This design was run with modified .lib files in place of the original ASAP7 PDK's. Gate delays, capacitances and power were changed (see the excerpt below), so these are not the results of the original ASAP7. The PDK's .lef, .gds and wire RC files are unchanged.

<file path="src/rtl/hz_pkg.sv">
// rtl/hz_pkg.sv - shared codes and slot record for the pipeline hazard controller
package hz_pkg;

  // Stage at whose end a result becomes valid
  localparam logic [1:0] RDY_EX   = 2'b00;
  localparam logic [1:0] RDY_MEM1 = 2'b01;
  localparam logic [1:0] RDY_MEM2 = 2'b10;

  // Where a source operand is consumed
  localparam logic [1:0] USE_NONE = 2'b00;
  localparam logic [1:0] USE_ID   = 2'b01;
  localparam logic [1:0] USE_EX   = 2'b10;

  // EX operand selects (MUX4/MUX5)
  localparam logic [1:0] SEL_GPR  = 2'b00;
  localparam logic [1:0] SEL_EX   = 2'b01;
  localparam logic [1:0] SEL_MEM1 = 2'b10;
  localparam logic [1:0] SEL_MEM2 = 2'b11;

  // ID compare selects (MUX8/MUX9)
  localparam logic [1:0] CMP_GPR  = 2'b00;
  localparam logic [1:0] CMP_MEM1 = 2'b01;
  localparam logic [1:0] CMP_MEM2 = 2'b10;

  typedef struct packed {
    logic       valid;
    logic       wen;
    logic [4:0] waddr;
    logic [1:0] rdy;
  } slot_t;

  localparam slot_t SLOT_BUBBLE = '0;

endpackage

</file>
<file path="src/rtl/hz_match.sv">
// rtl/hz_match.sv - compares one scoreboard slot against one source register
module hz_match
  import hz_pkg::*;
(
  input  slot_t      slot,
  input  logic [4:0] raddr,
  output logic       match,
  output logic [1:0] rdy
);

  // $0 is hardwired, so a write to it never produces a hazard
  assign match = slot.valid && slot.wen && (slot.waddr == raddr) && (raddr != 5'd0);
  assign rdy   = slot.rdy;

endmodule

</file>
<file path="src/rtl/hazard_ctrl.sv">
// rtl/hazard_ctrl.sv - scoreboard, forwarding selects, ID stall and mult/div busy counter
module hazard_ctrl
  import hz_pkg::*;
#(
  parameter int MD_LAT = 32
) (
  input  logic       clk,
  input  logic       rst_n,
  input  logic       hold,
  input  logic       flush,
  input  logic       id_valid,
  input  logic [4:0] id_rs,
  input  logic [4:0] id_rt,
  input  logic [1:0] id_rs_use,
  input  logic [1:0] id_rt_use,
  input  logic       id_wen,
  input  logic [4:0] id_waddr,
  input  logic [1:0] id_rdy,
  input  logic       id_md_start,
  input  logic       id_hilo_use,
  output logic       stall,
  output logic [1:0] mux4_sel,
  output logic [1:0] mux5_sel,
  output logic [1:0] mux8_sel,
  output logic [1:0] mux9_sel,
  output logic       md_busy
);

  localparam int CW = $clog2(MD_LAT + 1);
  localparam logic [CW-1:0] MD_LOAD = CW'(MD_LAT);

  slot_t         s_ex, s_mem1, s_mem2, s_wb;
  logic [4:0]    ex_rs, ex_rt;
  logic [1:0]    ex_rs_use, ex_rt_use;
  logic [CW-1:0] md_cnt;

  slot_t pipe [4];
  assign pipe[0] = s_ex;
  assign pipe[1] = s_mem1;
  assign pipe[2] = s_mem2;
  assign pipe[3] = s_wb;

  logic [3:0] id_rs_hit, id_rt_hit;
  logic [1:0] id_rs_rdy [4];
  logic [1:0] id_rt_rdy [4];
  logic [3:1] ex_rs_hit, ex_rt_hit;
  logic [1:0] ex_rs_rdy [1:3];
  logic [1:0] ex_rt_rdy [1:3];

  for (genvar i = 0; i < 4; i++) begin : g_id
    hz_match u_rs (.slot(pipe[i]), .raddr(id_rs), .match(id_rs_hit[i]), .rdy(id_rs_rdy[i]));
    hz_match u_rt (.slot(pipe[i]), .raddr(id_rt), .match(id_rt_hit[i]), .rdy(id_rt_rdy[i]));
  end

  // The EX operand never needs to look at itself, only at older slots
  for (genvar i = 1; i < 4; i++) begin : g_ex
    hz_match u_rs (.slot(pipe[i]), .raddr(ex_rs), .match(ex_rs_hit[i]), .rdy(ex_rs_rdy[i]));
    hz_match u_rt (.slot(pipe[i]), .raddr(ex_rt), .match(ex_rt_hit[i]), .rdy(ex_rt_rdy[i]));
  end

  function automatic logic [1:0] ex_sel(input logic [1:0] op_use, input logic [3:1] hit,
                                        input logic [1:0] rdy_mem1, input logic [1:0] rdy_mem2);
    if (op_use != USE_EX) return SEL_GPR;
    if (hit[1] && rdy_mem1 == RDY_EX) return SEL_EX;
    if (hit[2] && rdy_mem2 <= RDY_MEM1) return SEL_MEM1;
    if (hit[3]) return SEL_MEM2;
    return SEL_GPR;
  endfunction

  function automatic logic [1:0] id_sel(input logic [1:0] op_use, input logic [3:0] hit,
                                        input logic [1:0] rdy_mem2);
    if (op_use != USE_ID) return CMP_GPR;
    if (hit[2] && rdy_mem2 <= RDY_MEM1) return CMP_MEM1;
    if (hit[3]) return CMP_MEM2;
    return CMP_GPR;
  endfunction

  // Branch compares happen in ID, so they wait one stage longer than EX consumers
  function automatic logic op_stall(input logic [1:0] op_use, input logic [3:0] hit,
                                    input logic [1:0] rdy_ex, input logic [1:0] rdy_mem1,
                                    input logic [1:0] rdy_mem2);
    if (op_use == USE_ID)
      return hit[0] || hit[1] || (hit[2] && rdy_mem2 == RDY_MEM2);
    if (op_use == USE_EX)
      return (hit[0] && rdy_ex >= RDY_MEM1) || (hit[1] && rdy_mem1 == RDY_MEM2);
    return 1'b0;
  endfunction

  logic rs_stall, rt_stall, md_issue;

  always_comb begin
    rs_stall = op_stall(id_rs_use, id_rs_hit, id_rs_rdy[0], id_rs_rdy[1], id_rs_rdy[2]);
    rt_stall = op_stall(id_rt_use, id_rt_hit, id_rt_rdy[0], id_rt_rdy[1], id_rt_rdy[2]);
    stall    = id_valid && (rs_stall || rt_stall || (id_hilo_use && md_busy));
    mux4_sel = ex_sel(ex_rs_use, ex_rs_hit, ex_rs_rdy[1], ex_rs_rdy[2]);
    mux5_sel = ex_sel(ex_rt_use, ex_rt_hit, ex_rt_rdy[1], ex_rt_rdy[2]);
    mux8_sel = id_sel(id_rs_use, id_rs_hit, id_rs_rdy[2]);
    mux9_sel = id_sel(id_rt_use, id_rt_hit, id_rt_rdy[2]);
    md_busy  = (md_cnt != '0);
    md_issue = id_md_start && id_valid && !stall && !flush;
  end

  always_ff @(posedge clk) begin
    if (!rst_n) begin
      s_ex      <= SLOT_BUBBLE;
      s_mem1    <= SLOT_BUBBLE;
      s_mem2    <= SLOT_BUBBLE;
      s_wb      <= SLOT_BUBBLE;
      ex_rs     <= 5'd0;
      ex_rt     <= 5'd0;
      ex_rs_use <= USE_NONE;
      ex_rt_use <= USE_NONE;
      md_cnt    <= '0;
    end else if (!hold) begin
      s_wb   <= s_mem2;
      s_mem2 <= s_mem1;
      s_mem1 <= flush ? SLOT_BUBBLE : s_ex;
      if (id_valid && !stall && !flush) begin
        s_ex      <= '{valid: 1'b1, wen: id_wen, waddr: id_waddr, rdy: id_rdy};
        ex_rs     <= id_rs;
        ex_rt     <= id_rt;
        ex_rs_use <= id_rs_use;
        ex_rt_use <= id_rt_use;
      end else begin
        // Clearing the uses keeps the EX selects at GPR behind a bubble
        s_ex      <= SLOT_BUBBLE;
        ex_rs_use <= USE_NONE;
        ex_rt_use <= USE_NONE;
      end
      if (md_issue)
        md_cnt <= MD_LOAD;
      else if (md_cnt != '0)
        md_cnt <= md_cnt - 1'b1;
    end
  end

endmodule

</file>
<file path="config.mk">
export PLATFORM = asap7
export DESIGN_NAME = hazard_ctrl
export DESIGN_NICKNAME = d
export VERILOG_FILES = /design/src/rtl/hz_pkg.sv /design/src/rtl/hz_match.sv /design/src/rtl/hazard_ctrl.sv
export SDC_FILE = /design/constraint.sdc
export NUM_CORES = 1
export LEC_CHECK = 0
export BC_NLDM_LIB_FILES = /design/modified/asap7sc7p5t_AO_RVT_FF_nldm_211120.lib /design/modified/asap7sc7p5t_INVBUF_RVT_FF_nldm_220122.lib /design/modified/asap7sc7p5t_OA_RVT_FF_nldm_211120.lib /design/modified/asap7sc7p5t_SIMPLE_RVT_FF_nldm_211120.lib /design/modified/asap7sc7p5t_SEQ_RVT_FF_nldm_220123.lib
export BUFFER_PORTS_ARGS = -buffer_cell BUFx2_ASAP7_75t_R
export CORE_MARGIN = 1
export CORE_UTILIZATION = 40
export CORNER = BC
export DETAILED_ROUTE_END_ITERATION = 8
export HOLD_SLACK_MARGIN = 8.0
export PLACE_DENSITY_LB_ADDON = 0.2
export SYNTH_ARGS = -nofsm -noshare
export SYNTH_HDL_FRONTEND = slang
export SYNTH_SLANG_ARGS = --single-unit
</file>
<file path="constraint.sdc">
# times in ps, capacitances in fF
create_clock -name clk -period 430 [get_ports clk]
set_input_delay 86 -clock clk [delete_from_list [all_inputs] [get_ports clk]]
set_output_delay 86 -clock clk [all_outputs]
set_load 5 [all_outputs]
</file>
<file path="asap7_excerpts/config.mk">
# Excerpt of asap7/config.mk
# The design's config.mk overrides what is set with ?=.
export DONT_USE_CELLS          = *x1p*_ASAP7* *xp*_ASAP7*
export DONT_USE_CELLS          += SDF* ICG*
export PLACE_DENSITY ?= 0.60
export MIN_ROUTING_LAYER       ?= M2
export MIN_CLK_ROUTING_LAYER   ?= M4
export MAX_ROUTING_LAYER       ?= M7
</file>
<file path="asap7_excerpts/tech.lef">
# Excerpt of asap7/lef/asap7_tech_1x_201209.lef
LAYER M1
  TYPE ROUTING ;
  DIRECTION VERTICAL ;
  PITCH 0.036 ;
  WIDTH 0.018 ;
END M1
LAYER M2
  TYPE ROUTING ;
  DIRECTION HORIZONTAL ;
  WIDTH 0.018 ;
  PITCH 0.045 0.036 ;
END M2
LAYER M3
  TYPE ROUTING ;
  DIRECTION VERTICAL ;
  PITCH 0.036 ;
  WIDTH 0.018 ;
END M3
LAYER M4
  TYPE ROUTING ;
  DIRECTION HORIZONTAL ;
  PITCH 0.048 ;
  WIDTH 0.024 ;
END M4
LAYER M5
  TYPE ROUTING ;
  DIRECTION VERTICAL ;
  PITCH 0.048 ;
  WIDTH 0.024 ;
END M5
LAYER M6
  TYPE ROUTING ;
  DIRECTION HORIZONTAL ;
  PITCH 0.064 ;
  WIDTH 0.032 ;
END M6
LAYER M7
  TYPE ROUTING ;
  DIRECTION VERTICAL ;
  PITCH 0.064 ;
  WIDTH 0.032 ;
  TYPE ROUTING ;
  DIRECTION VERTICAL ;
END M7
# Excerpt of asap7/lef/asap7sc7p5t_28_R_1x_220121a.lef
SITE asap7sc7p5t
  CLASS CORE ;
  SIZE 0.054 BY 0.270 ;
END asap7sc7p5t
</file>
<file path="asap7_excerpts/setRC.tcl">
# Excerpt of asap7/setRC.tcl
# kohm/um and fF/um, for estimates until the routed wires are extracted.
set_layer_rc -layer M2 -resistance 4.62311E-02 -capacitance 1.84542E-01
set_layer_rc -layer M3 -resistance 3.63251E-02 -capacitance 1.53955E-01
set_layer_rc -layer M4 -resistance 2.03083E-02 -capacitance 1.89434E-01
set_layer_rc -layer M5 -resistance 1.93005E-02 -capacitance 1.71593E-01
set_layer_rc -layer M6 -resistance 1.18619E-02 -capacitance 1.76146E-01
set_layer_rc -layer M7 -resistance 1.25311E-02 -capacitance 1.47030E-01
set_wire_rc -signal -resistance 3.23151E-02 -capacitance 1.73323E-01
set_wire_rc -clock -resistance 5.13971E-02 -capacitance 1.44549E-01
</file>
<file path="asap7_excerpts/modified/cells.lib">
/* modified .lib (not the original values) */
/* An excerpt, not the whole library; the values are the modified ones that the flow read. It holds,
   for a selection of cell families, the type with the most total area after synthesis of the first
   run. Some cells of the worst setup path after synthesis of the first run are included. Some of
   that path's arcs have their delay table, with only the index points near the path's slews and
   loads. The other tables are samples, cut to their first index points. Units and nominal
   conditions, the same in each file, are given once. Other cells, attributes and tables are
   omitted. */
/* /design/modified/asap7sc7p5t_AO_RVT_FF_nldm_211120.lib (modified) */
library (asap7sc7p5t_AO_RVT_FF_nldm_211120) {
  delay_model : table_lookup;
  capacitive_load_unit (1,ff);
  leakage_power_unit : "1pW";
  time_unit : "1ps";
  voltage_unit : "1V";
  nom_voltage : 0.77;
  lu_table_template (delay_template_7x7_x1) {
    variable_1 : input_net_transition;
    variable_2 : total_output_net_capacitance;
  }
  cell (AO32x1_ASAP7_75t_R) {
    area : 0.11664;
    leakage_power () {
      value : 63.2185;
    }
    pin (Y) {
      direction : output;
      function : "(A1 * A2 * A3) + (B1 * B2)";
      max_capacitance : 46.08;
      timing () {
        related_pin : "A1";
        timing_sense : positive_unate;
        timing_type : combinational;
        cell_rise (delay_template_7x7_x1) {
          index_1 ("5, 10, 20");
          index_2 ("0.72, 1.44");
          values ( \
            "17.1148, 19.8461", \
            "18.4967, 21.222", \
            "21.2751, 23.9957" \
          );
        }
      }
    }
    pin (A1) {
      direction : input;
      capacitance : 0.489221;
    }
    pin (A2) {
      direction : input;
      capacitance : 0.413369;
    }
    pin (A3) {
      direction : input;
      capacitance : 0.455354;
    }
    pin (B1) {
      direction : input;
      capacitance : 0.4276;
    }
    pin (B2) {
      direction : input;
      capacitance : 0.389918;
    }
  }
}
/* /design/modified/asap7sc7p5t_INVBUF_RVT_FF_nldm_220122.lib (modified) */
library (asap7sc7p5t_INVBUF_RVT_FF_nldm_211120) {
  lu_table_template (delay_template_7x7_x1) {
    variable_1 : input_net_transition;
    variable_2 : total_output_net_capacitance;
  }
  power_lut_template (power_template_7x7_x1) {
    variable_1 : input_transition_time;
    variable_2 : total_output_net_capacitance;
  }
  cell (BUFx2_ASAP7_75t_R) {
    area : 0.0729;
    leakage_power () {
      value : 81.7599;
    }
    pin (Y) {
      direction : output;
      function : "A";
      max_capacitance : 92.16;
      timing () {
        related_pin : "A";
        timing_sense : positive_unate;
        timing_type : combinational;
        cell_rise (delay_template_7x7_x1) {
          index_1 ("40, 80");
          index_2 ("5.76, 11.52, 23.04");
          values ( \
            "24.5616, 31.61, 45.3514", \
            "29.0738, 36.0699, 49.8949" \
          );
        }
      }
      internal_power () {
        related_pin : "A";
        rise_power (power_template_7x7_x1) {
          index_1 ("5, 10, 20");
          index_2 ("1.44, 2.88");
          values ( \
            "0.137437, 0.143709", \
            "0.133323, 0.138785", \
            "0.129831, 0.133646" \
          );
        }
      }
    }
    pin (A) {
      direction : input;
      capacitance : 0.478945;
    }
  }
  cell (INVx1_ASAP7_75t_R) {
    area : 0.04374;
    leakage_power () {
      value : 32.29;
    }
    pin (Y) {
      direction : output;
      function : "!A";
      max_capacitance : 46.08;
      timing () {
        related_pin : "A";
        timing_sense : negative_unate;
        timing_type : combinational;
        cell_rise (delay_template_7x7_x1) {
          index_1 ("5, 10, 20");
          index_2 ("0.72, 1.44");
          values ( \
            "4.83918, 6.67921", \
            "6.21629, 8.24607", \
            "8.16516, 10.8613" \
          );
        }
      }
    }
    pin (A) {
      direction : input;
      capacitance : 0.758925;
    }
  }
}
/* /design/modified/asap7sc7p5t_OA_RVT_FF_nldm_211120.lib (modified) */
library (asap7sc7p5t_OA_RVT_FF_nldm_211120) {
  lu_table_template (delay_template_7x7_x1) {
    variable_1 : input_net_transition;
    variable_2 : total_output_net_capacitance;
  }
  cell (OA211x2_ASAP7_75t_R) {
    area : 0.11664;
    leakage_power () {
      value : 68.1194;
    }
    pin (Y) {
      direction : output;
      function : "(A1 * B * C) + (A2 * B * C)";
      max_capacitance : 92.16;
      timing () {
        related_pin : "A1";
        timing_sense : positive_unate;
        timing_type : combinational;
        cell_rise (delay_template_7x7_x1) {
          index_1 ("5, 10");
          index_2 ("1.44, 2.88");
          values ( \
            "20.327, 23.3557", \
            "21.8176, 24.7459" \
          );
        }
      }
    }
    pin (A1) {
      direction : input;
      capacitance : 0.432933;
    }
    pin (A2) {
      direction : input;
      capacitance : 0.456335;
    }
    pin (B) {
      direction : input;
      capacitance : 0.349614;
    }
    pin (C) {
      direction : input;
      capacitance : 0.357809;
    }
  }
}
/* /design/modified/asap7sc7p5t_SIMPLE_RVT_FF_nldm_211120.lib (modified) */
library (asap7sc7p5t_SIMPLE_RVT_FF_nldm_250407) {
  lu_table_template (delay_template_7x7) {
    variable_1 : input_net_transition;
    variable_2 : total_output_net_capacitance;
  }
  power_lut_template (power_template_7x7) {
    variable_1 : input_transition_time;
    variable_2 : total_output_net_capacitance;
  }
  cell (AND3x1_ASAP7_75t_R) {
    area : 0.08748;
    pin (Y) {
      direction : output;
      function : "(A * B * C)";
      max_capacitance : 46.08;
      timing () {
        related_pin : "A";
        timing_sense : positive_unate;
        timing_type : combinational;
        cell_fall (delay_template_7x7) {
          index_1 ("20, 40");
          index_2 ("0.72, 1.44");
          values ( \
            "21.4151, 24.3937", \
            "26.3067, 29.403" \
          );
        }
      }
    }
    pin (A) {
      direction : input;
      capacitance : 0.496525;
    }
    pin (B) {
      direction : input;
      capacitance : 0.46546;
    }
    pin (C) {
      direction : input;
      capacitance : 0.490517;
    }
  }
  cell (AND4x1_ASAP7_75t_R) {
    area : 0.10206;
    cell_leakage_power : 33.467;
    leakage_power () {
      value : 33.467;
    }
    pin (Y) {
      direction : output;
      function : "(A * B * C * D)";
      max_capacitance : 46.08;
    }
    pin (A) {
      direction : input;
      capacitance : 0.499768;
    }
    pin (B) {
      direction : input;
      capacitance : 0.466533;
    }
    pin (C) {
      direction : input;
      capacitance : 0.465204;
    }
    pin (D) {
      direction : input;
      capacitance : 0.478843;
    }
  }
  cell (NAND2x1_ASAP7_75t_R) {
    area : 0.08748;
    cell_leakage_power : 65.7205;
    leakage_power () {
      value : 65.7205;
    }
    pin (Y) {
      direction : output;
      function : "(!A) + (!B)";
      max_capacitance : 46.08;
      timing () {
        related_pin : "A";
        timing_sense : negative_unate;
        timing_type : combinational;
        cell_rise (delay_template_7x7) {
          index_1 ("5, 10, 20");
          index_2 ("0.72, 1.44, 2.88");
          values ( \
            "7.91004, 9.95234, 13.9223", \
            "9.58186, 11.6364, 15.6333", \
            "12.5402, 14.9847, 19.1393" \
          );
        }
      }
    }
    pin (A) {
      direction : input;
      capacitance : 1.0574;
    }
    pin (B) {
      direction : input;
      capacitance : 1.05894;
    }
  }
  cell (NOR2x1_ASAP7_75t_R) {
    area : 0.08748;
    cell_leakage_power : 32.111;
    leakage_power () {
      value : 32.111;
    }
    pin (Y) {
      direction : output;
      function : "(!A * !B)";
      max_capacitance : 46.08;
    }
    pin (A) {
      direction : input;
      capacitance : 1.22017;
    }
    pin (B) {
      direction : input;
      capacitance : 1.23669;
    }
  }
  cell (NOR3x1_ASAP7_75t_R) {
    area : 0.16038;
    pin (Y) {
      direction : output;
      function : "(!A * !B * !C)";
      max_capacitance : 46.08;
      timing () {
        related_pin : "C";
        timing_sense : negative_unate;
        timing_type : combinational;
        cell_rise (delay_template_7x7) {
          index_1 ("10, 20, 40");
          index_2 ("0.72, 1.44");
          values ( \
            "16.448, 19.6992", \
            "18.9729, 22.5627", \
            "22.1729, 26.2559" \
          );
        }
      }
    }
    pin (A) {
      direction : input;
      capacitance : 1.60746;
    }
    pin (B) {
      direction : input;
      capacitance : 1.56407;
    }
    pin (C) {
      direction : input;
      capacitance : 1.52006;
    }
  }
  cell (OR3x1_ASAP7_75t_R) {
    area : 0.08748;
    cell_leakage_power : 42.2279;
    leakage_power () {
      value : 42.2279;
    }
    pin (Y) {
      direction : output;
      function : "(A) + (B) + (C)";
      max_capacitance : 46.08;
    }
    pin (A) {
      direction : input;
      capacitance : 0.679843;
    }
    pin (B) {
      direction : input;
      capacitance : 0.637714;
    }
    pin (C) {
      direction : input;
      capacitance : 0.672119;
    }
  }
  cell (OR5x1_ASAP7_75t_R) {
    area : 0.11664;
    pin (Y) {
      direction : output;
      function : "(A) + (B) + (C) + (D) + (E)";
      max_capacitance : 46.08;
      timing () {
        related_pin : "C";
        timing_sense : positive_unate;
        timing_type : combinational;
        cell_fall (delay_template_7x7) {
          index_1 ("10, 20");
          index_2 ("1.44, 2.88, 5.76");
          values ( \
            "54.8495, 63.1952, 76.9576", \
            "57.7524, 66.0942, 79.8587" \
          );
        }
      }
    }
    pin (A) {
      direction : input;
      capacitance : 0.590034;
    }
    pin (B) {
      direction : input;
      capacitance : 0.543377;
    }
    pin (C) {
      direction : input;
      capacitance : 0.541293;
    }
    pin (D) {
      direction : input;
      capacitance : 0.541715;
    }
    pin (E) {
      direction : input;
      capacitance : 0.584115;
    }
  }
  cell (XOR2x2_ASAP7_75t_R) {
    area : 0.16038;
    cell_leakage_power : 97.7864;
    leakage_power () {
      value : 97.7864;
    }
    pin (Y) {
      direction : output;
      function : "(A * !B) + (!A * B)";
      max_capacitance : 92.16;
      timing () {
        related_pin : "A";
        timing_sense : non_unate;
        timing_type : combinational;
        cell_rise (delay_template_7x7) {
          index_1 ("5, 10, 20");
          index_2 ("1.44, 2.88, 5.76");
          values ( \
            "29.5733, 32.8831, 38.5173", \
            "31.4519, 34.7669, 40.4", \
            "34.7189, 38.0368, 43.6734" \
          );
        }
      }
      internal_power () {
        related_pin : "B";
        rise_power (power_template_7x7) {
          index_1 ("5, 10, 20");
          index_2 ("1.44, 2.88");
          values ( \
            "0.721985, 0.729526", \
            "0.715149, 0.724213", \
            "0.711277, 0.71978" \
          );
        }
      }
    }
    pin (A) {
      direction : input;
      capacitance : 1.1452;
    }
    pin (B) {
      direction : input;
      capacitance : 1.244;
    }
  }
}
/* /design/modified/asap7sc7p5t_SEQ_RVT_FF_nldm_220123.lib (modified) */
library (asap7sc7p5t_SEQ_RVT_FF_nldm_220123) {
  lu_table_template (delay_template_7x7) {
    variable_1 : input_net_transition;
    variable_2 : total_output_net_capacitance;
  }
  power_lut_template (passive_power_template_7x1) {
    variable_1 : input_transition_time;
  }
  cell (DFFHQNx1_ASAP7_75t_R) {
    area : 0.2916;
    leakage_power () {
      value : 85.8979;
    }
    pin (QN) {
      direction : output;
      function : "IQN";
      max_capacitance : 46.08;
      timing () {
        related_pin : "CLK";
        timing_sense : non_unate;
        timing_type : rising_edge;
        cell_rise (delay_template_7x7) {
          index_1 ("5, 10");
          index_2 ("0.72, 1.44");
          values ( \
            "41.5185, 45.616", \
            "43.4532, 47.5017" \
          );
        }
      }
    }
    pin (CLK) {
      direction : input;
      capacitance : 0.490689;
      internal_power () {
        when : "(!D * !QN)";
        fall_power (passive_power_template_7x1) {
          index_1 ("5, 10");
          values ( \
            "0.620447, 0.615439" \
          );
        }
      }
    }
    pin (D) {
      direction : input;
      capacitance : 0.584069;
    }
    ff (IQN,IQNN) {
      clocked_on : "CLK";
      next_state : "!D";
    }
  }
}
</file>
The following results are with the modified .lib, not the original.
After elaboration in Yosys (flattened, before gate mapping)
Index checks and enable logic that the tools add are counted.
{ "totals": {"register_bits": 54, "output_inout_bits": 10, "word_cells": 198} }
{ "classes": {"add_sub_neg": 1, "order_cmp": 2, "n_eq_ne": 24, "muxes": 80, "n_bitwise": 1, "n_reduce_logical": 70} }
{ "op_table": {"columns": ["operator", "n"], "rows": [
  ["$eq A5 B5 Y1", 14],
  ["$mux W2", 30],
  ["$logic_and A1 B1 Y1", 51],
  ["$mux W1", 46],
  ["$reduce_bool A5 Y1", 4],
  ["$mux W9", 2],
  ["$mux W6", 2],
  ["$eq A2 B2 Y1 const B", 4],
  ["$logic_or A1 B1 Y1", 8],
  ["$reduce_bool A6 Y1", 1],
  ["$sub A6 B1 Y6 const B", 1],
  ["$eq A2 B1 Y1 const B", 2],
  ["$ne A2 B1 Y1 const B", 2],
  ["$ne A2 B2 Y1 const B", 2],
  ["$reduce_and A2 Y1", 2],
  ["$ge A2 B1 Y1 const B", 1],
  ["$le A2 B1 Y1 const B", 1],
  ["$logic_not A1 Y1", 2],
  ["$logic_not A2 Y1", 1],
  ["$reduce_bool A2 Y1", 1],
  ["$not A1 Y1", 1]
]} }

Depth between registers and ports, before layout
Gate-level depths: netlist of the first run.
{ "depth": {"ltp_word": 17, "depth_mapped": 11} }

Modules after synthesis
Synthesis of the first run repeated with hierarchy kept, for this count alone.
{ "unflattened": {"cells_unflattened": 543, "area_unflattened_um2": 63.904} }
{ "by_module_without_submodules": {"columns": ["mod", "n_inst", "cells_per_inst", "area_each_um2"], "rows": [
  ["hazard_ctrl", 1, 361, 43.900],
  ["hz_match", 14, 13, 1.429]
]} }

Worst setup path before layout of the first run
Ideal clock, no wire load.
{ "synth_timing": {"kind": "in2out", "start": "input id_rs[2]", "end": "output stall", "arrival_ps": 350.0, "required_ps": 344.0, "slack_ps": -6.0, "cell_stages": 8, "path_buffers": 2, "path_cell_list": "BUFx3 OR5x1 AND3x1 AND5x1 NOR3x1 AND4x1 BUFx2 NOR2x1"} }
{ "synth_between": {"elab_chain_cells": 12, "elab_cells_between_ends": 23, "cone_classes": "eq/ne: 3; mux: 4; reduce/logical: 16"} }
{ "synth_lines": {"columns": ["item", "line", "text"], "rows": [
  ["from (decl)", "hazard_ctrl.sv:12", "input logic [4:0] id_rs,"],
  ["$eq A5 B5 Y1", "hz_match.sv:12", "assign match = slot.valid && slot.wen && (slot.waddr == raddr) && (raddr != 5'd0);"],
  ["$logic_and A1 B1 Y1 (2 in series)", "hz_match.sv:12", null],
  ["$logic_or A1 B1 Y1 / $logic_and A1 B1 Y1 (equally long branches)", "hazard_ctrl.sv:83", "return hit[0] || hit[1] || (hit[2] && rdy_mem2 == RDY_MEM2);"],
  ["$logic_or A1 B1 Y1", "hazard_ctrl.sv:83", null],
  ["$mux W1", "hazard_ctrl.sv:82", "if (op_use == USE_ID)"],
  ["$mux W1", "hazard_ctrl.sv:84", "if (op_use == USE_EX)"],
  ["$mux W1", "hazard_ctrl.sv:86", "return 1'b0;"],
  ["$mux W1 *", "hazard_ctrl.sv:84", null],
  ["$logic_or A1 B1 Y1 * (2 in series)", "hazard_ctrl.sv:94", "stall = id_valid && (rs_stall || rt_stall || (id_hilo_use && md_busy));"],
  ["$logic_and A1 B1 Y1 *", "hazard_ctrl.sv:94", null],
  ["to (decl)", "hazard_ctrl.sv:21", "output logic stall,"]
]} }
Every way passes the cells marked *; elsewhere a longest branch is shown, timed or not. The select of a mux whose other input is x is not followed.

Worst setup path in the final report of the first run
{ "layout_timing": {"start": "register s_mem1, in the netlist pipe[26]", "end": "output mux5_sel[0]"} }
{ "layout_between": {"elab_chain_cells": 11, "elab_cells_between_ends": 13, "cone_classes": "mux: 9; reduce/logical: 4"} }
{ "layout_lines": {"columns": ["item", "line", "text"], "rows": [
  ["from (decl)", "hazard_ctrl.sv:32", "slot_t s_ex, s_mem1, s_mem2, s_wb;"],
  ["from (signal assigned)", "hazard_ctrl.sv:117", "s_mem1 <= flush ? SLOT_BUBBLE : s_ex;"],
  ["$logic_and A1 B1 Y1 * (3 in series)", "hz_match.sv:12", null],
  ["$logic_and A1 B1 Y1 *", "hazard_ctrl.sv:64", "if (hit[1] && rdy_mem1 == RDY_EX) return SEL_EX;"],
  ["$mux W2", "hazard_ctrl.sv:64", null],
  ["$mux W2", "hazard_ctrl.sv:65", "if (hit[2] && rdy_mem2 <= RDY_MEM1) return SEL_MEM1;"],
  ["$mux W2", "hazard_ctrl.sv:66", "if (hit[3]) return SEL_MEM2;"],
  ["$mux W2", "hazard_ctrl.sv:67", "return SEL_GPR;"],
  ["$mux W2", "hazard_ctrl.sv:66", null],
  ["$mux W2 *", "hazard_ctrl.sv:65", null],
  ["$mux W2 *", "hazard_ctrl.sv:64", null],
  ["to (decl)", "hazard_ctrl.sv:23", "output logic [1:0] mux5_sel,"]
]} }
Marked as above.

Use of the excerpt's cells after synthesis of the first run
{ "synth_cells_by_type": {"columns": ["cell_type", "n", "total_area_um2"], "rows": [
  ["DFFHQNx1", 54, 15.746],
  ["XOR2x2", 43, 6.896],
  ["BUFx2", 65, 4.738],
  ["OA211x2", 28, 3.266],
  ["NAND2x1", 28, 2.449],
  ["OR3x1", 26, 2.274],
  ["INVx1", 51, 2.231],
  ["AND4x1", 20, 2.041],
  ["NOR2x1", 23, 2.012],
  ["AND3x1", 18, 1.575],
  ["AO32x1", 12, 1.400],
  ["OR5x1", 3, 0.350],
  ["NOR3x1", 1, 0.160],
  ["types not in the excerpt (15)", 108, 12.276],
  ["all cells", 480, 57.416]
]} }

Worst setup path after synthesis of the first run, arc by arc
Ideal clock, no wire load.
{ "synth_path_start": {"kind": "in2out", "port_arrival_ps": 86.0} }
{ "synth_path_arcs": {"columns": ["cell_type", "arc", "edges", "input_transition_ps", "fanout", "output_load_fF", "cell_delay_ps"], "rows": [
  ["BUFx3", "A -> Y", "fall -> fall", 0.0, 6, 6.03, 13.6],
  ["OR5x1", "C -> Y", "fall -> fall", 11.9, 5, 2.42, 61.0],
  ["AND3x1", "A -> Y", "fall -> fall", 32.8, 2, 0.77, 24.8],
  ["AND5x1", "D -> Y", "fall -> fall", 10.5, 2, 2.19, 32.7],
  ["NOR3x1", "C -> Y", "fall -> rise", 21.0, 1, 0.48, 17.9],
  ["AND4x1", "D -> Y", "rise -> rise", 21.9, 9, 3.79, 50.5],
  ["BUFx2", "A -> Y", "rise -> rise", 42.3, 10, 7.71, 27.2],
  ["NOR2x1", "B -> Y", "rise -> fall", 23.7, 1, 5.00, 36.3]
]} }
{ "synth_path_end": {"arrival_ps": 350.0, "required_ps": 344.0, "slack_ps": -6.0} }

The following results are with the modified .lib, not the original.
==> flow_metrics.tcl, run 1 <==
set metrics [dict create \
    yosysMostFrequentCell "BUFx2" \
    placeableCoreArea_sq_um 141.8 \
    dpl.hpwl_microns 938.8 \
    wl_microns 1244 \
    h-tree-depth 2 \
    drive_above_1_share 0.4378 \
    max_slew_margin 0.6535 \
    critPathCapture "mux5_sel[0]" \
    synthArstFlopShare 0 \
    vias_per_cell 7.125 \
    finalCriticalPeriod_ps 412.4 \
    worst_slack_ps 17.62 \
    ys_warn_count 1 \
    setup_tns_ps 0 \
    pin_count 39 \
    die_width_microns 13.98 \
    postSynthAreaPerCell_sq_um 0.1196 \
    netlist_top_cells_count "BUFx2 (65), DFFHQNx1 (54), INVx1 (51)" \
    gp_congestion 0.5873 \
    worstSetupStartpoint "pipe[26]" \
    stdcell_count 554 \
    ys.flop_type "DFFHQNx1" \
    synth_top_area_cell "DFFHQNx1" \
    post-route-period-util 0.9590 \
    rows 44 \
    synth_area_sq_um 57.42 \
    grt_start_max_net_pins 56 \
    ys_types 28 \
    track_usage 0.08000 \
    synth_seq_cells 54 \
    drv_cap 0 \
    drc 0 \
    clock_latency_ps 40 \
    cts_setup_buffers 0 \
    path_max_fanout 3 \
    via_count 3947 \
    wire_per_inst_microns 2.245 \
    fin_area_sq_um 59.71 \
    cts_buffer_depth 2 \
    synth_area_leaders "DFFHQNx1 (27%), XOR2x2 (12%), BUFx2 (8.3%)" \
    r2r-start "md_cnt[1]" \
    cts.clk_slew.worst_paths_ps 20 \
    status "finished clean" \
    rr_worst_depth 8 \
    syn_inst 480 \
    drt_pass1_iterations 4 \
    min_path_type "flip-flop to flip-flop" \
    die_h_microns 13.98 \
    dp_slack_ps 14.89 \
    grt_pass1_vias 3693 \
    r2r-end "ex_rt[3]" \
    cp.required_ps 344 \
    port_buffers 38 \
    cts_root_buffer "BUFx4" \
    tightest_slew_ps 110.9 \
    yosys.area.top_type_share 0.2743 \
    max_freq_mhz 2425 \
    cts_tree "built" \
    finalNetCount 494 \
    grt_pass1_wl_microns 1939 \
    drv_slew 0 \
    worstPathArrival_ps 326 \
    critical_path_class "flip-flop to primary output" \
    numClockSinks 54 \
    cts_buffers 5 \
    antenna_left 0 \
    cp-start-kind "flip-flop" \
    dp_cells 546 \
    overflow 0 \
    cp-end-kind "primary output" \
    area_growth_pct 3.987 \
    drt-initial-drc-count 112 \
    initial_core_util 0.4050 \
    setup_viol 0 \
    p_per_area_mw_per_mm2 7494 \
    ff2ff_setup_slack_ps 78 \
    seq_area_frac_synth 0.2743 \
    hold_viol 0 \
    ir_drop_mv 1.624 \
    rsz0062_at_grt "false" \
    diodes 0 \
    postSynthNetCount 509 \
    hold_ws_ps 61.15 \
    skew_ps 2.861 \
    cellLeakagePower_uw 0.02732 \
    place_area_sq_um 58.39 \
    dieArea_sq_um 195.4 \
]
-- how the worst min path moves through the flow --
stage / start / endpoint / slack (ps) / cells after the start
3_5_place_dp: pipe[17] / pipe[8] / 63 / 2
5_1_grt: pipe[17] / pipe[8] / 64 / 2
2_1_floorplan: ex_rs_use[1] / ex_rs_use[1] / 55 / 2
4_1_cts: pipe[17] / pipe[8] / 62 / 2
3_3_place_gp: pipe[19] / pipe[19] / 62 / 2
6_report: pipe[17] / pipe[8] / 61 / 2
-- timing repair --
action                                  CTS  global route
endpoints found under the setup margin    0             1
gates resized for setup                   0             3
hold buffers                              0             0
-- cell type report --
type	instances	area (sq um)
fill	744	82.07
multi-input combinational	297	33.52
sequential	54	15.78
timing repair buffer	56	4.345
tap	88	2.566
inverter	51	2.231
clock buffer	8	1.268
-- stage by stage --
stage	power [uW]	util
floorplan	329.1	-
global placement	345.1	0.4119
detailed placement	345.9	0.4119
CTS	447.7	0.4208
global route	462.1	0.4211
finish	447.4	0.4211
-- power breakdown --
| group | switching (uW) | total [uW] | leakage (uW) | internal (uW) |
|---|---|---|---|---|
| Sequential | 19.2 | 196 | 0.00509 | 177 |
| Combinational | 83.3 | 145 | 0.0212 | 61.2 |
| Clock | 60.5 | 106 | 0.00105 | 45.9 |
-- layer usage --
layer  vias up  routed length [microns]  track usage
M1        1545                        -            -
M2        2167                      521       0.1943
M3         208                      601       0.1585
M4          27                      102      0.02063
M5           0                       19      0.01237
M6           0                        0            0
M7           -                        0            0
-- worst max-delay path, cell delays in order, from the launching register on --
cell,delay [ps]
DFFHQNx1,57
NOR2x1,30
AND3x1,41
INVx1,8
OR4x1,42
OR4x1,52
OAI21x1,8
AND3x1,27
BUFx2,19
-- logic make-up after synthesis --
group           after synthesis  share of synthesized area
compound gates               78                     0.1564
xor+xnor                     63                     0.1760
buf+inv                     129                     0.1432
flops                        54                     0.2743
simple gates                156                     0.2501
-- cell usage in the layout (no fill, tap or decap), drive strengths merged --
master  Yosys  final
AOI21       1      1
INV        51     51
AOI22       5      5
NOR3        1      1
XNOR2      20     20
BUF        78     64
OA22        2      2
XOR2       43     43
OAI21       5      5
OA21       17     17
NOR2       23     23
OR3        26     26
NAND2      28     28
OR2         6      6
AND2       20     20
OR4         4      4
AO221       2      2
DFFHQN     54     54
AND4       20     20
OR5         3      3
AO21        5      5
OA211      28     28
AND5        7      7
AO22        1      1
AO32       12     12
AND3       18     18
-- registers in the layout, summed over array words and instances, names as in the netlist --
register and count:
ex_rt 5, md_cnt 6, ex_rs 5, ex_rt_use 2, ex_rs_use 2, pipe 34
Note: power is estimated with default switching activity, not from simulation.
==> inputs of run 2 (changes only) <==
- CORE_ASPECT_RATIO: default -> 0.7
The following results are with the modified .lib, not the original.
==> run 2 against run 1 <==
  * Cell area down 0.95%
  * Critical endpoint is now stall
  * Largest cell class unchanged
  * Routed wire length rose by 2.7%
  * Largest power group unchanged
  * Combinational power about the same
  * Register-to-register slack better by 12 ps
  * Highest routed layer unchanged
  * Sequential share of layout area is 0.20 points higher
==> flow_metrics.tcl, run 2 (synthesis results as in run 1) <==
set metrics [dict create \
    switching_share 0.3709 \
    skew_ps 3.015 \
    dieArea_sq_um 196.2 \
    dr_wl_m3_microns 554 \
    diodes 0 \
    hold_viol 0 \
    numClockSinks 54 \
    gp_congestion 0.5845 \
    drv_slew 0 \
    pin_count 39 \
    r2r-start "pipe[33]" \
    rows 36 \
    worstPathArrival_ps 335 \
    grt_pass1_wl_microns 1963 \
    placeableCoreArea_sq_um 138.6 \
    fillCellCount 692 \
    setup_tns_ps 0 \
    finalNetCount 497 \
    cts_setup_buffers 0 \
    ctsResizeCount 0 \
    cellLeakagePower_uw 0.02744 \
    p_per_area_mw_per_mm2 7305 \
    cts_buffers 5 \
    dp_cells 533 \
    cp-end-kind "primary output" \
    antenna_left 0 \
    ir_drop_mv 1.984 \
    hold_buffers 0 \
    drc 0 \
    cp_cell_sequence "XOR2x2, AND4x1, AND5x1, NOR3x1, AND4x1, NOR2x2, BUFx2" \
    rsz0062_at_grt "false" \
    drt-initial-drc-count 141 \
    track_usage 0.07965 \
    layout_common_cells "DFFHQNx1 (54), INVx1 (51), XOR2x2 (43)" \
    crit_top_cell "AND4x1" \
    wl_m4_microns 113 \
    setup_viol 0 \
    vias_per_cell 7.372 \
    hold_ws_ps 56.94 \
    wl_m2_microns 577 \
    final_common_cell "DFFHQNx1" \
    cts_tree "built" \
    drive_above_1_share 0.4338 \
    power_switching_uw 160.2 \
    grt_pass1_vias 3675 \
    cts.clk_slew.worst_paths_ps 21 \
    max_freq_mhz 2378 \
    cp-start-kind "flip-flop" \
    max_slew_margin 0.6773 \
    finalCriticalPeriod_ps 420.5 \
    dpl.hpwl_microns 964 \
    status "finished clean" \
    seq_area_sq_um 15.75 \
    area_growth_pct 2.997 \
    dp_slack_ps 17.47 \
    min_path_type "flip-flop to flip-flop" \
    place_area_sq_um 58.19 \
    cts_root_buffer "BUFx4" \
    critPathSlowestCell "DFFHQNx1" \
    wire_per_inst_microns 2.365 \
    critical_path_class "flip-flop to primary output" \
    tightest_slew_ps 103.3 \
    hold_start "ex_rs_use[1]" \
    internal-power_uw 271.7 \
    drv_cap 0 \
    cp.required_ps 344 \
    wl_microns 1277 \
    multi_input_area_sq_um 33.50 \
    drt_pass1_iterations 4 \
    p_seq_frac 0.454 \
    grt_start_max_net_pins 56 \
    worst_slack_ps 9.501 \
    initial_core_util 0.4144 \
    pwr-share-comb 0.334 \
    stdcell_count 540 \
    pwr-share-clk 0.212 \
    die_h_microns 12.02 \
    port_buffers 38 \
    largest_register_ffs 34 \
    overflow 0 \
    h-tree-depth 2 \
    path_max_fanout 4 \
    fin_area_sq_um 59.14 \
    crit_path_max_incr_delay_ps 67 \
    clock_latency_ps 39 \
    cts_buffer_depth 2 \
    via_count 3981 \
    worstSetupStartpoint "pipe[33]" \
    post-route-period-util 0.9779 \
    die_width_microns 16.32 \
]
## run 2: cell count changes in the layout (fill, tap and decap cells not counted), sizes merged
cell / before / now
BUF: 64 / 66
## run 2: path summary, 6_finish.rpt
path                                      to  slack (ps)  cells past startpoint
worst max-delay path                   stall          10                      7
worst min-delay path            ex_rs_use[1]          57                      2
worst min register to register  ex_rs_use[1]          57                      2
worst max register to register     md_cnt[3]          90                      8
## run 2: power by group through the flow
stage / registers [uW] / logic, uW / clock network [uW]
global placement: 202 / 143 / 0
detailed placement: 202 / 144 / 0
global route: 197 / 153 / 98.6
CTS: 196 / 144 / 93.1
finish: 196 / 144 / 91.6
floorplan: 194 / 135 / 0
## run 2: final cells by class
type	count	area share
Inverter	51	0.03772
Sequential cell	54	0.2663
Tap cell	72	0.03550
Clock buffer	7	0.01603
Multi-Input combinational cell	297	0.5666
Timing Repair Buffer	59	0.07791
## run 2: stage by stage
step | total power [uW] | utilization
2_1_floorplan | 329.1 | -
3_3_place_gp | 345.9 | 0.4199
3_5_place_dp | 346.1 | 0.4199
4_1_cts | 433.5 | 0.4268
5_1_grt | 448.2 | 0.4268
6_report | 432.0 | 0.4268
## run 2: routing by layer
metal / GRT usage / part of all wire
M2: 0.2067 / 0.45
M5: 0.01758 / 0.025
M7: 0 / 0
M6: 0 / 0
M3: 0.1454 / 0.43
M4: 0.01891 / 0.088
## run 2: critical path: cells and delay by family (launching register included)
kind | cells | cell delay (ps)
and+or+nand+nor | 5 | 167
DFF | 1 | 67
xor gates and xnor gates | 1 | 40
buffers and inverters | 1 | 20
==> inputs of run 3 (changes only) <==
- ABC_AREA: default -> 1
The following results are with the modified .lib, not the original.
==> run 3 against run 2 <==
  * Total power is 17% higher
  * Sequential share of layout area fell by 3.7 points
  * First-iteration DRC count down 60%
  * Worst setup slack improved by 38 ps
  * Register-to-register slack got worse by 18 ps
  * Hold slack lost 6.6 ps
==> flow_metrics.tcl, run 3 <==
set metrics [dict create \
    die_h_microns 12.79 \
    ys_types 36 \
    setup_tns_ps 0 \
    setup_viol 0 \
    final_common_cell "NAND2x1" \
    synthSimpleGateAreaFrac 0.2880 \
    die_width_microns 17.42 \
    fillCellCount 858 \
    synth_area_sq_um 66.57 \
    power_switching_uw 225.7 \
    tightest_slew_ps 115.3 \
    synth_area_leaders "DFFHQNx1 (24%), NAND2x1 (16%), AOI21x1 (8.4%)" \
    finalCriticalPeriod_ps 382.3 \
    postSynthNetCount 610 \
    cts.clk_slew.worst_paths_ps 20 \
    path_max_fanout 8 \
    drt_pass1_iterations 4 \
    wire_per_inst_microns 2.237 \
    cts_buffers 5 \
    numClockSinks 54 \
    diodes 0 \
    track_usage 0.08345 \
    worstPathArrival_ps 296 \
    status "finished clean" \
    yosys.area.top_type_share 0.2365 \
    grt_pass1_wl_microns 2283 \
    synth_top_area_cell "DFFHQNx1" \
    clock_latency_ps 42 \
    synth_compound_area_frac 0.2394 \
    h-tree-depth 2 \
    synth_comb_area_leader "simple AND/OR/NAND/NOR gates" \
    vias_per_cell 6.892 \
    finalNetCount 617 \
    pwr-share-comb 0.394 \
    dpl.hpwl_microns 1172 \
    skew_ps 3.300 \
    overflow 0 \
    postSynthAreaPerCell_sq_um 0.1146 \
    cts_buffer_depth 2 \
    cts_setup_buffers 0 \
    netlist_top_cells_count "NAND2x1 (125), INVx1 (104), DFFHQNx1 (54)" \
    pwr-share-clk 0.199 \
    wl_m4_microns 126 \
    cp-end-kind "primary output" \
    ys.flop_type "DFFHQNx1" \
    drive_above_1_share 0.2683 \
    rows 39 \
    wl_microns 1492 \
    r2r-end "pipe[29]" \
    dieArea_sq_um 222.8 \
    gp_congestion 0.6037 \
    placeableCoreArea_sq_um 162.1 \
    cp.required_ps 344 \
    hold_ws_ps 50.39 \
    layout_common_cells "NAND2x1 (125), INVx1 (104), DFFHQNx1 (54)" \
    synth_seq_cells 54 \
    via_count 4597 \
    cts_tree "built" \
    drc 0 \
    ff2ff_setup_slack_ps 73 \
    cts_root_buffer "BUFx4" \
    cellLeakagePower_uw 0.03327 \
    rr_worst_depth 13 \
    antenna_left 0 \
    internal-power_uw 279.2 \
    syn_inst 581 \
    switching_share 0.4470 \
    grt_start_max_net_pins 41 \
    hold_viol 0 \
    r2r-start "pipe[21]" \
    rsz0062_at_grt "false" \
    ctsResizeCount 0 \
    worstSetupStartpoint "pipe[24]" \
    seq_area_frac_synth 0.2365 \
    cp-start-kind "flip-flop" \
    wl_m2_microns 698 \
    min_path_type "flip-flop to flip-flop" \
    pin_count 39 \
    largest_register_ffs 34 \
    max_slew_margin 0.6396 \
    yosysMostFrequentCell "NAND2x1" \
    critical_path_class "flip-flop to primary output" \
    ir_drop_mv 1.658 \
    post-route-period-util 0.8890 \
    final_util 0.4239 \
    ys_warn_count 1 \
    p_per_area_mw_per_mm2 7349 \
    critPathCapture "mux4_sel[1]" \
    synth_xor_area_frac 0.08541 \
    synthArstFlopShare 0 \
    hold_start "pipe[18]" \
    port_buffers 38 \
    synth_fa_ha_area_frac 0 \
    grt_pass1_vias 4051 \
    initial_core_util 0.4108 \
    area_growth_pct 3.198 \
    drt-initial-drc-count 57 \
    hold_buffers 0 \
    p_seq_frac 0.407 \
    dr_wl_m3_microns 640 \
    drv_cap 0 \
    max_freq_mhz 2616 \
    drv_slew 0 \
]
-- run 3: changes by cell type after synthesis, sizes merged, moves of 21 or more --
cell and change:
OA211 -26, AOI21 +47, INV +71, AO21 +22, NAND2 +122, BUF -36, OR3 -26, XOR2 -21
-- run 3: cell type report --
| cell class | instances | area [sq um] | share of cell area |
|---|---|---|---|
| clock buffer | 7 | 0.9331 | 0.01358 |
| clock inverter | 1 | 0.07290 | 0.001061 |
| inverter | 122 | 5.759 | 0.08383 |
| multi-input combinational | 363 | 40.79 | 0.5938 |
| sequential | 54 | 15.75 | 0.2292 |
| tap | 78 | 2.274 | 0.03311 |
| timing repair buffer | 42 | 3.120 | 0.04542 |
-- run 3: metrics by stage --
stage	instance area [sq um]	instances	power, uW	setup slack, ps
CTS	68.70	667	505.9	47.95
finish	68.70	667	504.9	47.72
detailed placement	67.69	659	410.3	50.26
floorplan	66.57	581	387.2	103.0
global route	68.70	667	522.8	40.95
global placement	67.69	659	408.7	54.80
-- run 3: power by group through the flow --
stage	sequential, uW	combinational, uW	clock [uW]
6_report	205	199	101
5_1_grt	207	209	107
3_3_place_gp	212	197	0
2_1_floorplan	198	189	0
3_5_place_dp	212	199	0
4_1_cts	205	199	101
-- run 3: worst min-delay path by stage --
stage	cells past startpoint	end	slack (ps)
floorplan	1	pipe[9]	46
global route	3	pipe[34]	52
detailed placement	1	pipe[9]	50
CTS	1	pipe[9]	50
global placement	1	pipe[9]	49
finish	1	pipe[9]	50
-- run 3: metal layers --
metal  up-vias  part of all wire  GRT usage
M7           -                 0          0
M6           0                 0          0
M5           0             0.018    0.01752
M4          28             0.084    0.01988
M3         234              0.43     0.1439
M2        2530              0.47     0.2281
M1        1805                 -          -
-- run 3: cells by family (layout without fill, tap and decap cells) --
family	after synthesis	count (layout)
flops	54	54
buf+inv	164	172
simple gates	188	188
compound gates	140	140
xor+xnor	35	35
-- run 3: worst max-delay path, cell delays in order, from the launching register on --
cell	delay, ps
DFFHQNx1	83
XOR2x2	40
AO221x1	23
OR5x1	65
NAND2x1	16
AOI21x1	8
BUFx2	19
